===== config.mk =====
export PLATFORM = ihp-sg13g2
export DESIGN_NAME = alu7_rot
export DESIGN_NICKNAME = d
export VERILOG_FILES = /design/src/rtl/alu7_rot.sv
export SDC_FILE = /design/constraint.sdc
export NUM_CORES = 1
export LEC_CHECK = 0
export BUFFER_PORTS_ARGS = -buffer_cell sg13g2_buf_2
export CAP_MARGIN = 15
export CORE_ASPECT_RATIO = 0.9
export CORE_MARGIN = 20
export CORE_UTILIZATION = 60
export DETAILED_ROUTE_END_ITERATION = 10
export PLACE_DENSITY = 0.85
export SKIP_LAST_GASP = 1
export SYNTH_ARGS = -nofsm -noshare
export SYNTH_HDL_FRONTEND = slang
export SYNTH_SLANG_ARGS = --single-unit

===== constraint.sdc =====
create_clock -name clk -period 2.35 [get_ports clk]
set_input_delay 0.1175 -clock clk [delete_from_list [all_inputs] [get_ports clk]]
set_output_delay 0.1175 -clock clk [all_outputs]
set_load 0.005 [all_outputs]

===== src/rtl/alu7_rot.sv =====
// -----------------------------------------------------------------------------
// alu7_rot
//   Small registered ALU on WIDTH-bit operands. It supports bitwise NOT,
//   variable rotate-right, unsigned ADD and SUB. The result and its
//   carry/sign/zero flags are computed combinationally from A/B/OP. They are
//   registered on a clock edge where in_valid is high. out_valid pulses for
//   exactly one cycle after each accepted request. A request can be accepted
//   on every cycle, and there is no backpressure.
//
// Ports
//   clk        in   1      rising-edge clock
//   rst_n      in   1      asynchronous active-low reset
//   in_valid   in   1      capture A/B/OP on this clock edge
//   A          in   WIDTH  operand A
//   B          in   WIDTH  operand B (rotate amount for ROR)
//   OP         in   2      00 NOT, 01 ROR, 10 ADD, 11 SUB
//   R          out  WIDTH  registered result
//   CF         out  1      registered carry / borrow / last-rotated bit
//   SF         out  1      registered sign flag (R msb)
//   ZF         out  1      registered zero flag
//   out_valid  out  1      high for one cycle when R/flags update
// -----------------------------------------------------------------------------
module alu7_rot #(
    parameter int WIDTH = 7
) (
    input  logic             clk,
    input  logic             rst_n,
    input  logic             in_valid,
    input  logic [WIDTH-1:0] A,
    input  logic [WIDTH-1:0] B,
    input  logic [1:0]       OP,
    output logic [WIDTH-1:0] R,
    output logic             CF,
    output logic             SF,
    output logic             ZF,
    output logic             out_valid
);

    typedef enum logic [1:0] {
        OP_NOT = 2'b00,
        OP_ROR = 2'b01,
        OP_ADD = 2'b10,
        OP_SUB = 2'b11
    } op_e;

    localparam logic [WIDTH-1:0] WIDTH_V = WIDTH'(WIDTH);

    op_e              op;
    logic [WIDTH-1:0] amt;
    logic [WIDTH-1:0] ror_res;
    logic [WIDTH:0]   sum;
    logic [WIDTH:0]   diff;
    logic [WIDTH-1:0] res_nxt;
    logic             cf_nxt;

    assign op = op_e'(OP);

    // The full B value is reduced modulo WIDTH. For example, with WIDTH=7,
    // B=7 rotates by 0 and B=8 rotates by 1.
    assign amt = B % WIDTH_V;

    // When amt is 0, the left-shift count equals WIDTH. That shift produces
    // all zeros, so the result is A unchanged.
    assign ror_res = (A >> amt) | (A << (WIDTH_V - amt));

    // Both results are computed one bit wider than the operands. For ADD,
    // the top bit is the carry. For SUB, the top bit is set exactly when
    // A < B, which is the unsigned borrow.
    assign sum  = {1'b0, A} + {1'b0, B};
    assign diff = {1'b0, A} - {1'b0, B};

    always_comb begin
        res_nxt = '0;
        cf_nxt  = 1'b0;
        unique case (op)
            OP_NOT: begin
                res_nxt = ~A;
                cf_nxt  = 1'b0;
            end
            OP_ROR: begin
                res_nxt = ror_res;
                // The last bit rotated around ends up in the msb.
                cf_nxt  = (amt != '0) ? ror_res[WIDTH-1] : 1'b0;
            end
            OP_ADD: begin
                res_nxt = sum[WIDTH-1:0];
                cf_nxt  = sum[WIDTH];
            end
            OP_SUB: begin
                res_nxt = diff[WIDTH-1:0];
                cf_nxt  = diff[WIDTH];
            end
        endcase
    end

    always_ff @(posedge clk or negedge rst_n) begin
        if (!rst_n) begin
            R         <= '0;
            CF        <= 1'b0;
            SF        <= 1'b0;
            ZF        <= 1'b0;
            out_valid <= 1'b0;
        end else begin
            out_valid <= in_valid;
            if (in_valid) begin
                R  <= res_nxt;
                CF <= cf_nxt;
                SF <= res_nxt[WIDTH-1];
                ZF <= (res_nxt == '0);
            end
        end
    end

endmodule


==> results of run 1 <==
## power by group
part	switching (mW)	internal, mW
clock	0.0318	0.0467
sequential	0.00703	0.254
combinational	0.178	0.157
total	0.217	0.458
## final timing paths
path / endpoint / slack, ns / cells past startpoint
worst min register to register: R[0] / 0.29 / 2
worst max-delay path: ZF / 0.23 / 14
worst max register to register: CF / 1.92 / 2
worst min-delay path: CF / 0.13 / 1
max in group asynchronous: out_valid / 1.95 / 2
min in group clk: R[4] / 0.14 / 2
## worst max-delay path, cell delays in order
cell	delay [ns]
buf_2	0.10
buf_2	0.12
buf_1	0.18
and2_1	0.13
o21ai_1	0.06
a21oi_1	0.12
and2_1	0.13
o21ai_1	0.05
a21oi_1	0.23
buf_2	0.22
mux2_1	0.21
a221oi_1	0.21
nand4_1	0.17
o21ai_1	0.11
## synthesized netlist by cell type
cell type and count:
xor2_1 4, buf_1 11, a22oi_1 11, and3_1 2
o21ai_1 27, nor2_2 1, inv_1 14, nor2b_2 1
nor2_1 36, mux4_1 3, or3_1 4, or4_1 1
buf_8 5, a21oi_1 30, inv_2 1, and2_1 15
nand2_1 23, buf_2 7, and4_1 1, or2_1 6
dfrbpq_1 10, mux2_1 11, nand2b_1 12, a21o_1 7
nand3b_1 3, nor3_2 1, a221oi_1 16, nor2b_1 9
nor3_1 5, buf_4 2, nand4_1 2, nand3_1 8
xnor2_1 12
## logic make-up (layout without fill, tap and decap cells)
family / Yosys count / count (layout) / share of synthesized area
AO/OA/AOI/OAI: 91 / 91 / 0.2736
XOR/XNOR: 16 / 16 / 0.06636
buffers and inverters: 40 / 79 / 0.1068
flip-flops: 10 / 10 / 0.1400
multiplexers: 14 / 14 / 0.08969
AND/OR/NAND/NOR: 130 / 130 / 0.3235
## state kept, by name, indices dropped and copies added, names as in the netlist
signal / flops
CF: 1
R: 7
ZF: 1
out_valid: 1
## routing by layer
metal,GRT usage,wire (um)
Metal5,0,0
Metal4,0,299
Metal3,0.1138,3164
Metal2,0.1859,3651
## metrics by stage
stage               setup WS (ns)  power [mW]  utilization  std cells
floorplan                  0.3946      0.5173            -        301
global placement           0.1481      0.5873       0.6830        337
detailed placement         0.1099      0.5942       0.6830        337
CTS                        0.2694      0.6744       0.6910        340
global route              0.02641      0.7184       0.6910        340
finish                     0.2289      0.6745       0.6910        340
## area by class of cell
| cell class | instances | area, sq um | share of cell area |
|---|---|---|---|
| clock buffers | 3 | 43.55 | 0.01156 |
| repair buffers | 61 | 515.3 | 0.1367 |
| multi-input cells | 251 | 2636 | 0.6996 |
| flip-flops and latches | 10 | 489.9 | 0.1300 |
| inverters | 15 | 83.46 | 0.02215 |
==> out/qor.csv, run 1 <==
metric;value;unit
Iteration-0 DRC Markers;140;
hold slack;0.1335;ns
worst vdd ir;0.001565;V
share of cells above drive strength 1;0.1147;
Syn-to-layout area delta;7.672;%
final hold viol count;0;
Total Wirelength;7.116;mm
setup TNS;0;ns
clock-pin slew on the worst setup and hold paths;0.04;ns
largest net degree at the start of global routing;9;
Synth area leader;dfrbpq_1;
Clock Skew;0;ns
Max-Slew Margin vs Limit;0.8864;
max cap viols;0;
DP HPWL;6.015;mm
drt drc;0;
DIE AREA;0.01355;sq mm
register area share after synthesis;0.1400;
CTS sink cnt;10;
row cnt;18;
Arr. time, crit path;2.15;ns
PortBufs;29;
dpl cell area;0.003725;sq mm
most frequent cells in the layout;nor2_1 (36), buf_2 (31), a21oi_1 (30);
Setup violations, final;0;
antenna cells;0;
cts hold-fix bufs;0;
gpl congestion;0.5249;
Worst Tran Pin Value;0.2849;ns
synthesized area;0.003500;sq mm
max-fanout violation count;0;
I/O pins;30;
largest cells by area after synthesis;dfrbpq_1 (14%), a21oi_1 (7.8%), nor2_1 (7.5%);
Vert. Die Dim;112.5;um
status;finished clean;
Die W;120.5;um
Clock Tree Root;buf_4;
RSZ-0062 raised after global routing;no;
CTS tree;done;
Clock Latency Late Sink;0.16;ns
share of the synthesized area in the top cell type;0.1400;
first-pass GRT wire length;11.87;mm
post-route ant nets;0;
vias after detailed routing;2148;
cts bufs inserted;3;
Max H-tree Level;1;
critical path launch point type;primary input;
GRT Util Overall;0.07271;
Post-CTS Setup Repair Bufs;0;
fmax;0.4715;GHz
Post-Syn Nets;320;
CP Class;primary input to flip-flop;
Final Cycle Share;0.9026;
fill cell count;294;
nets;361;
Initial DRT Pass Iterations;4;
Gate Count Post-Synth;301;
yosys warns;1;
grt ovf;0;
worst-path maximum fanout;8;
Initial Util;0.6417;
HP Class;primary input to async pin;
LEAKAGE;123.9;nW
Yosys reg bits;10;
DR WL/cell;20.93;um
Core ar.;0.005454;sq mm
Power Density;179.0;mW/mm^2
vias per inst;6.318;
number of global-route vias before repair;2086;
Gates resized, CTS repair;0;
Clock Tree Buf Depth;2;
antenna violations before repair;0;
crit path from;B[3];
RR Startpoint;CF;
Crit path required time;2.38;ns
Synth Area per Inst;11.63;sq um
fin. max-slew vios;0;
Final min period;2.121;ns
leading cell type in the layout, fill and taps excluded;nor2_1;
Netlist cell types;33;
fin area;0.003769;sq mm
tap cells;0;
Worst setup EP type;flip-flop;
(Power assumes the default switching activity.)
==> run 2, diff against run 1 <==
Settings changed: CORE_UTILIZATION 60 to 61, PLACE_DENSITY 0.85 to 0.86.
==> run 2 against run 1 <==
Critical path depth stayed put. Core utilization increased by 0.45 points. Clock power is 9.7% higher. Critical path type unchanged. Highest routed layer is now Metal5.
==> out/qor.csv, run 2 (synthesis gave the netlist of run 1 again) <==
metric;value;unit;change
RR Startpoint;R[5];;was CF
Slowest cell on crit path;mux2_1;;was a21oi_1
DIE AREA;0.01341;sq mm;was 0.01355 sq mm
CP Class;primary input to flip-flop;;unchanged
antenna cells;0;;unchanged
leading cell type in the layout, fill and taps excluded;nor2_1;;unchanged
CP Depth;14;;unchanged
largest net degree at the start of global routing;9;;unchanged
Final min period;2.137;ns;was 2.121 ns
worst vdd ir;0.001257;V;was 0.001565 V
fmax;0.4680;GHz;was 0.4715 GHz
vias per inst;6.661;;was 6.318
Power Density;183.2;mW/mm^2;was 179.0 mW/mm^2
max-fanout violation count;0;;unchanged
worst r2r dst;R[5];;was CF
Total Wirelength;7.770;mm;was 7.116 mm
critical path launch point type;primary input;;unchanged
Syn-to-layout area delta;7.724;%;was 7.672%
Final Cycle Share;0.9092;;was 0.9026
Vert. Die Dim;111.9;um;was 112.5 um
Max-Slew Margin vs Limit;0.8493;;was 0.8864
tap cells;0;;unchanged
drt drc;0;;unchanged
Initial DRT Pass Iterations;4;;unchanged
vias after detailed routing;2278;;was 2148
PortBufs;29;;unchanged
fill cell count;308;;was 294
fin. max-slew vios;0;;unchanged
post-route ant nets;0;;unchanged
row cnt;18;;unchanged
gpl congestion;0.4912;;was 0.5249
Top delay family on crit path;compound AO/OA/AOI/OAI gates;;unchanged
crit path from;B[5];;was B[3]
HP Class;primary input to async pin;;unchanged
DP HPWL;6.446;mm;was 6.015 mm
# placed instances;339;;was 337
Crit path required time;2.39;ns;was 2.38 ns
Die W;119.8;um;was 120.5 um
CP max stage delay;0.20;ns;was 0.23 ns
Clock Skew;0;ns;unchanged
reg2reg setup slack;1.89;ns;was 1.92 ns
most frequent cells in the layout;nor2_1 (36), buf_2 (33), a21oi_1 (30), buf_1 (30), o21ai_1 (27);;was nor2_1 (36), buf_2 (31), a21oi_1 (30)
Core ar.;0.005421;sq mm;was 0.005454 sq mm
cts bufs inserted;3;;unchanged
Setup violations, final;0;;unchanged
Post-CTS Setup Repair Bufs;0;;unchanged
max reg flops;7;;unchanged
Clock Latency Late Sink;0.17;ns;was 0.16 ns
crit-path cells;buf_2, buf_1, and3_1, nor3_1, o21ai_1, nand3_1, a221oi_1, buf_2, buf_1, mux2_1, mux4_1, a221oi_1, nand4_1, o21ai_1;;was buf_2, buf_2, buf_1, and2_1, o21ai_1, a21oi_1, and2_1, o21ai_1, a21oi_1, buf_2, mux2_1, a221oi_1, nand4_1, o21ai_1
grt ovf;0;;unchanged
clock-pin slew on the worst setup and hold paths;0.04;ns;about the same
Layout Cells excl Fill;342;;was 340
setup TNS;0;ns;unchanged
worst-path maximum fanout;8;;unchanged
nets;363;;was 361
RSZ-0062 raised after global routing;no;;unchanged
final hold viol count;0;;unchanged
Clock Tree Buf Depth;2;;unchanged
Max H-tree Level;1;;unchanged
Buf+Inv Stages, Crit Path;4;;unchanged
worst setup path end;ZF;;unchanged
Worst Tran Pin Value;0.3779;ns;was 0.2849 ns
number of global-route vias before repair;2288;;was 2086
Arr. time, crit path;2.18;ns;was 2.15 ns
DR WL/cell;22.72;um;was 20.93 um
cts hold-fix bufs;0;;unchanged
CTS tree;done;;unchanged
I/O pins;30;;unchanged
CTS sink cnt;10;;unchanged
GRT Util Overall;0.08288;;was 0.07271
Largest Register;R;;unchanged
Iteration-0 DRC Markers;118;;was 140
Worst setup EP type;flip-flop;;unchanged
Clock Tree Root;buf_4;;unchanged
first-pass GRT wire length;13.17;mm;was 11.87 mm
LEAKAGE;118.9;nW;was 123.9 nW
R2R depth;2;;unchanged
Initial Util;0.6456;;was 0.6417
status;finished clean;;unchanged
max cap viols;0;;unchanged
antenna violations before repair;0;;unchanged
share of cells above drive strength 1;0.1170;;was 0.1147
==> run 2: cell types whose count changed in the layout (fill, tap and decap cells not counted) <==
cell,previous run,this run
buf_8,1,0
buf_2,31,33
buf_1,29,30
==> run 2: area by class of cell <==
| cell class | count | area, sq um | share of cell area |
|---|---|---|---|
| repair buffers | 63 | 517.1 | 0.1372 |
| multi-input cells | 251 | 2636 | 0.6992 |
| clock buffers | 3 | 43.55 | 0.01155 |
| flip-flops and latches | 10 | 489.9 | 0.1299 |
| inverters | 15 | 83.46 | 0.02214 |
==> run 2: worst min-delay path by stage <==
| stage | depth (start not counted) | to | start |
|---|---|---|---|
| after floorplan | 0 | out_valid | in_valid |
| after global placement | 2 | ZF | ZF |
| after detailed placement | 2 | R[4] | R[4] |
| after CTS | 1 | out_valid | rst_n |
| after global routing | 1 | R[6] | rst_n |
| final | 1 | CF | rst_n |
==> run 2: metrics by stage <==
step                      total power, mW  area (sq um)  worst slack, ns    util  hold slack (ns)
after floorplan                    0.5173          3500           0.3946       -           0.1497
after global placement             0.5871          3725           0.1323  0.6871           0.2855
after detailed placement           0.5988          3725          0.01584  0.6871           0.2927
after CTS                          0.6889          3769           0.1919  0.6951           0.1306
after global routing               0.7313          3770          0.01543  0.6954           0.1333
final                              0.6908          3770           0.2134  0.6954           0.1343
==> run 2: worst register-to-register path: stages, from the launching register on <==
cell and delay [ns]:
dfrbpq_1 0.20, nor2_1 0.04, a21oi_1 0.09
==> run 2: layer usage <==
metal,up-vias,track usage,routed length (um)
Metal2,1023,0.2082,3727
Metal1,1146,-,-
Metal5,-,0,4
Metal3,107,0.1288,3487
Metal4,2,0.005018,549
==> run 2: power by group <==
part,internal [mW],switching (mW)
Clock,0.0469,0.0392
Sequential,0.254,0.00741
Combinational,0.158,0.185
Total,0.459,0.232
==> run 2: repair_timing <==
| item | 4_1_cts | 5_1_grt |
|---|---|---|
| resized for setup | 0 | 1 |
| hold endpoints to repair | 0 | 0 |
| setup endpoints to repair | 0 | 1 |
==> run 3, diff against run 2 <==
Settings changed: CORE_MARGIN 20 to 17, RECOVER_POWER set to 100.
==> run 3 against run 2 <==
Worst hold slack improved by 0.017 ns. Flip-flop and latch count unchanged. Combinational power decreased by 5%. Clock power fell by 7.0%. Highest routed layer is now Metal4. Routed wire length down 10%. Sequential power hardly changed. Non-clock buffer count is 3 lower. Via count down 5.7%. Critical path type unchanged.
==> out/qor.csv, run 3 (synthesis gave the netlist of run 1 again) <==
metric;value;unit;change
nets;360;;was 363
sequential share of power;0.391;;was 0.378
CTS tree;done;;unchanged
Total Wirelength;6.978;mm;was 7.770 mm
combinational share of power;0.489;;was 0.497
Setup violations, final;0;;unchanged
max-fanout violation count;0;;unchanged
drt drc;0;;unchanged
GRT Util Overall;0.08122;;was 0.08288
max reg flops;7;;unchanged
Vert. Die Dim;105.9;um;was 111.9 um
fmax;0.4666;GHz;was 0.4680 GHz
Clock Tree Root;buf_4;;unchanged
HP Class;primary input to async pin;;unchanged
Max H-tree Level;1;;unchanged
Clock Tree Buf Depth;2;;unchanged
Power Density;179.2;mW/mm^2;was 183.2 mW/mm^2
max cap viols;0;;unchanged
Worst setup EP type;flip-flop;;unchanged
CP Class;primary input to flip-flop;;unchanged
largest net degree at the start of global routing;9;;unchanged
gpl congestion;0.4933;;was 0.4912
DR WL/cell;20.58;um;was 22.72 um
first-pass GRT wire length;11.76;mm;was 13.17 mm
fin. max-slew vios;0;;unchanged
fin area;0.003721;sq mm;was 0.003770 sq mm
worst-path maximum fanout;8;;unchanged
Iteration-0 DRC Markers;168;;was 118
Gates resized, CTS repair;0;;unchanged
grt ovf;0;;unchanged
PortBufs;29;;unchanged
status;finished clean;;unchanged
vias per inst;6.336;;was 6.661
vias after detailed routing;2148;;was 2278
crit-path cells;buf_2, buf_2, and3_1, nor3_1, o21ai_1, nand3_1, a221oi_1, buf_2, buf_1, nor2b_2, nor2_1, mux2_1, a221oi_1, nand4_1, o21ai_1;;was buf_2, buf_1, and3_1, nor3_1, o21ai_1, nand3_1, a221oi_1, buf_2, buf_1, mux2_1, mux4_1, a221oi_1, nand4_1, o21ai_1
Final Cycle Share;0.9119;;was 0.9092
CP max stage delay;0.29;ns;was 0.20 ns
Post-CTS Setup Repair Bufs;0;;unchanged
Syn-to-layout area delta;6.324;%;was 7.724%
clock-pin slew on the worst setup and hold paths;0.04;ns;about the same
Top delay family on crit path;compound AO/OA/AOI/OAI gates;;unchanged
cts bufs inserted;3;;unchanged
I/O pins;30;;unchanged
Metal3 wire length;3.048;mm;was 3.487 mm
Worst Tran Pin Value;0.2886;ns;was 0.3779 ns
RSZ-0062 raised after global routing;no;;unchanged
Metal2 WL;3.670;mm;was 3.727 mm
Tot Pwr;0.6669;mW;was 0.6908 mW
Initial DRT Pass Iterations;4;;unchanged
Die W;113.8;um;was 119.8 um
reg2reg setup slack;1.92;ns;was 1.89 ns
critical path launch point type;primary input;;unchanged
P_sw;0.2158;mW;was 0.2319 mW
cell mode on critical path;buf_2;;
row cnt;18;;unchanged
Layout Cells excl Fill;339;;was 342
setup TNS;0;ns;unchanged
LEAKAGE;115.6;nW;was 118.9 nW
clock power share;0.120;;was 0.125
# placed instances;336;;was 339
antenna violations before repair;0;;unchanged
Max-Slew Margin vs Limit;0.8849;;was 0.8493
CTS sink cnt;10;;unchanged
Final min period;2.143;ns;was 2.137 ns
Largest Register;R;;unchanged
most frequent cells in the layout;buf_1 (40), nor2_1 (37), a21oi_1 (30);;was nor2_1 (36), buf_2 (33), a21oi_1 (30), buf_1 (30), o21ai_1 (27)
worst vdd ir;0.0007766;V;was 0.001257 V
share of cells above drive strength 1;0.07670;;was 0.1170
number of global-route vias before repair;2103;;was 2288
antenna cells;0;;unchanged
Slowest cell on crit path;a221oi_1;;was mux2_1
Metal4 WL;259;um;was 549 um
leading cell type in the layout, fill and taps excluded;buf_1;;was nor2_1
Crit path required time;2.38;ns;was 2.39 ns
tap cells;0;;unchanged
final hold viol count;0;;unchanged
Core ar.;0.005389;sq mm;was 0.005421 sq mm
DP HPWL;5.858;mm;was 6.446 mm
fill cell count;314;;was 308
Arr. time, crit path;2.18;ns;about the same
Clock Skew;0;ns;unchanged
Buf+Inv Stages, Crit Path;4;;unchanged
Clock Latency Late Sink;0.16;ns;was 0.17 ns
Switching Fraction;0.3236;;was 0.3358
DIE AREA;0.01205;sq mm;was 0.01341 sq mm
Internal;0.4510;mW;was 0.4587 mW
post-route ant nets;0;;unchanged
cts hold-fix bufs;0;;unchanged
dpl cell area;0.003705;sq mm;was 0.003725 sq mm
Initial Util;0.6495;;was 0.6456
run 3: layout make-up:
class | count | area (sq um) | area share
Clock buffer | 3 | 43.55 | 0.01170
Inverter | 15 | 83.46 | 0.02243
Multi-Input combinational cell | 251 | 2633 | 0.7075
Sequential cell | 10 | 489.9 | 0.1316
Timing Repair Buffer | 60 | 471.7 | 0.1268
run 3: metrics by stage:
step                      hold WS, ns  worst slack (ns)  utilization
after floorplan                0.1497            0.3946            -
after global placement         0.2750            0.1560       0.6875
after detailed placement       0.2863           0.09170       0.6875
after CTS                      0.1189            0.2649       0.6956
after global routing           0.1534           0.02794       0.6906
final                          0.1509            0.2069       0.6906
run 3: power groups by stage:
| stage | Clock [mW] | Sequential [mW] | Combinational, mW |
|---|---|---|---|
| after floorplan | 0 | 0.263 | 0.254 |
| after global placement | 0 | 0.262 | 0.322 |
| after detailed placement | 0 | 0.263 | 0.328 |
| after CTS | 0.0808 | 0.261 | 0.329 |
| after global routing | 0.0856 | 0.263 | 0.360 |
| final | 0.0802 | 0.261 | 0.326 |
run 3: final timing paths:
path / from / end / cells after the start
setup reg to reg: CF / CF / 2
min in group clk: in_valid / R[3] / 2
hold reg to reg: ZF / ZF / 2
hold / removal: rst_n / CF / 1
setup / recovery: B[3] / ZF / 15
max in group asynchronous: rst_n / out_valid / 2
run 3: per-layer routing:
layer   up-vias  GRT usage  part of all wire
Metal1     1143          -                 -
Metal2      945     0.2109              0.53
Metal3       60     0.1243              0.44
Metal4        0          0             0.037
Metal5        -          0                 0
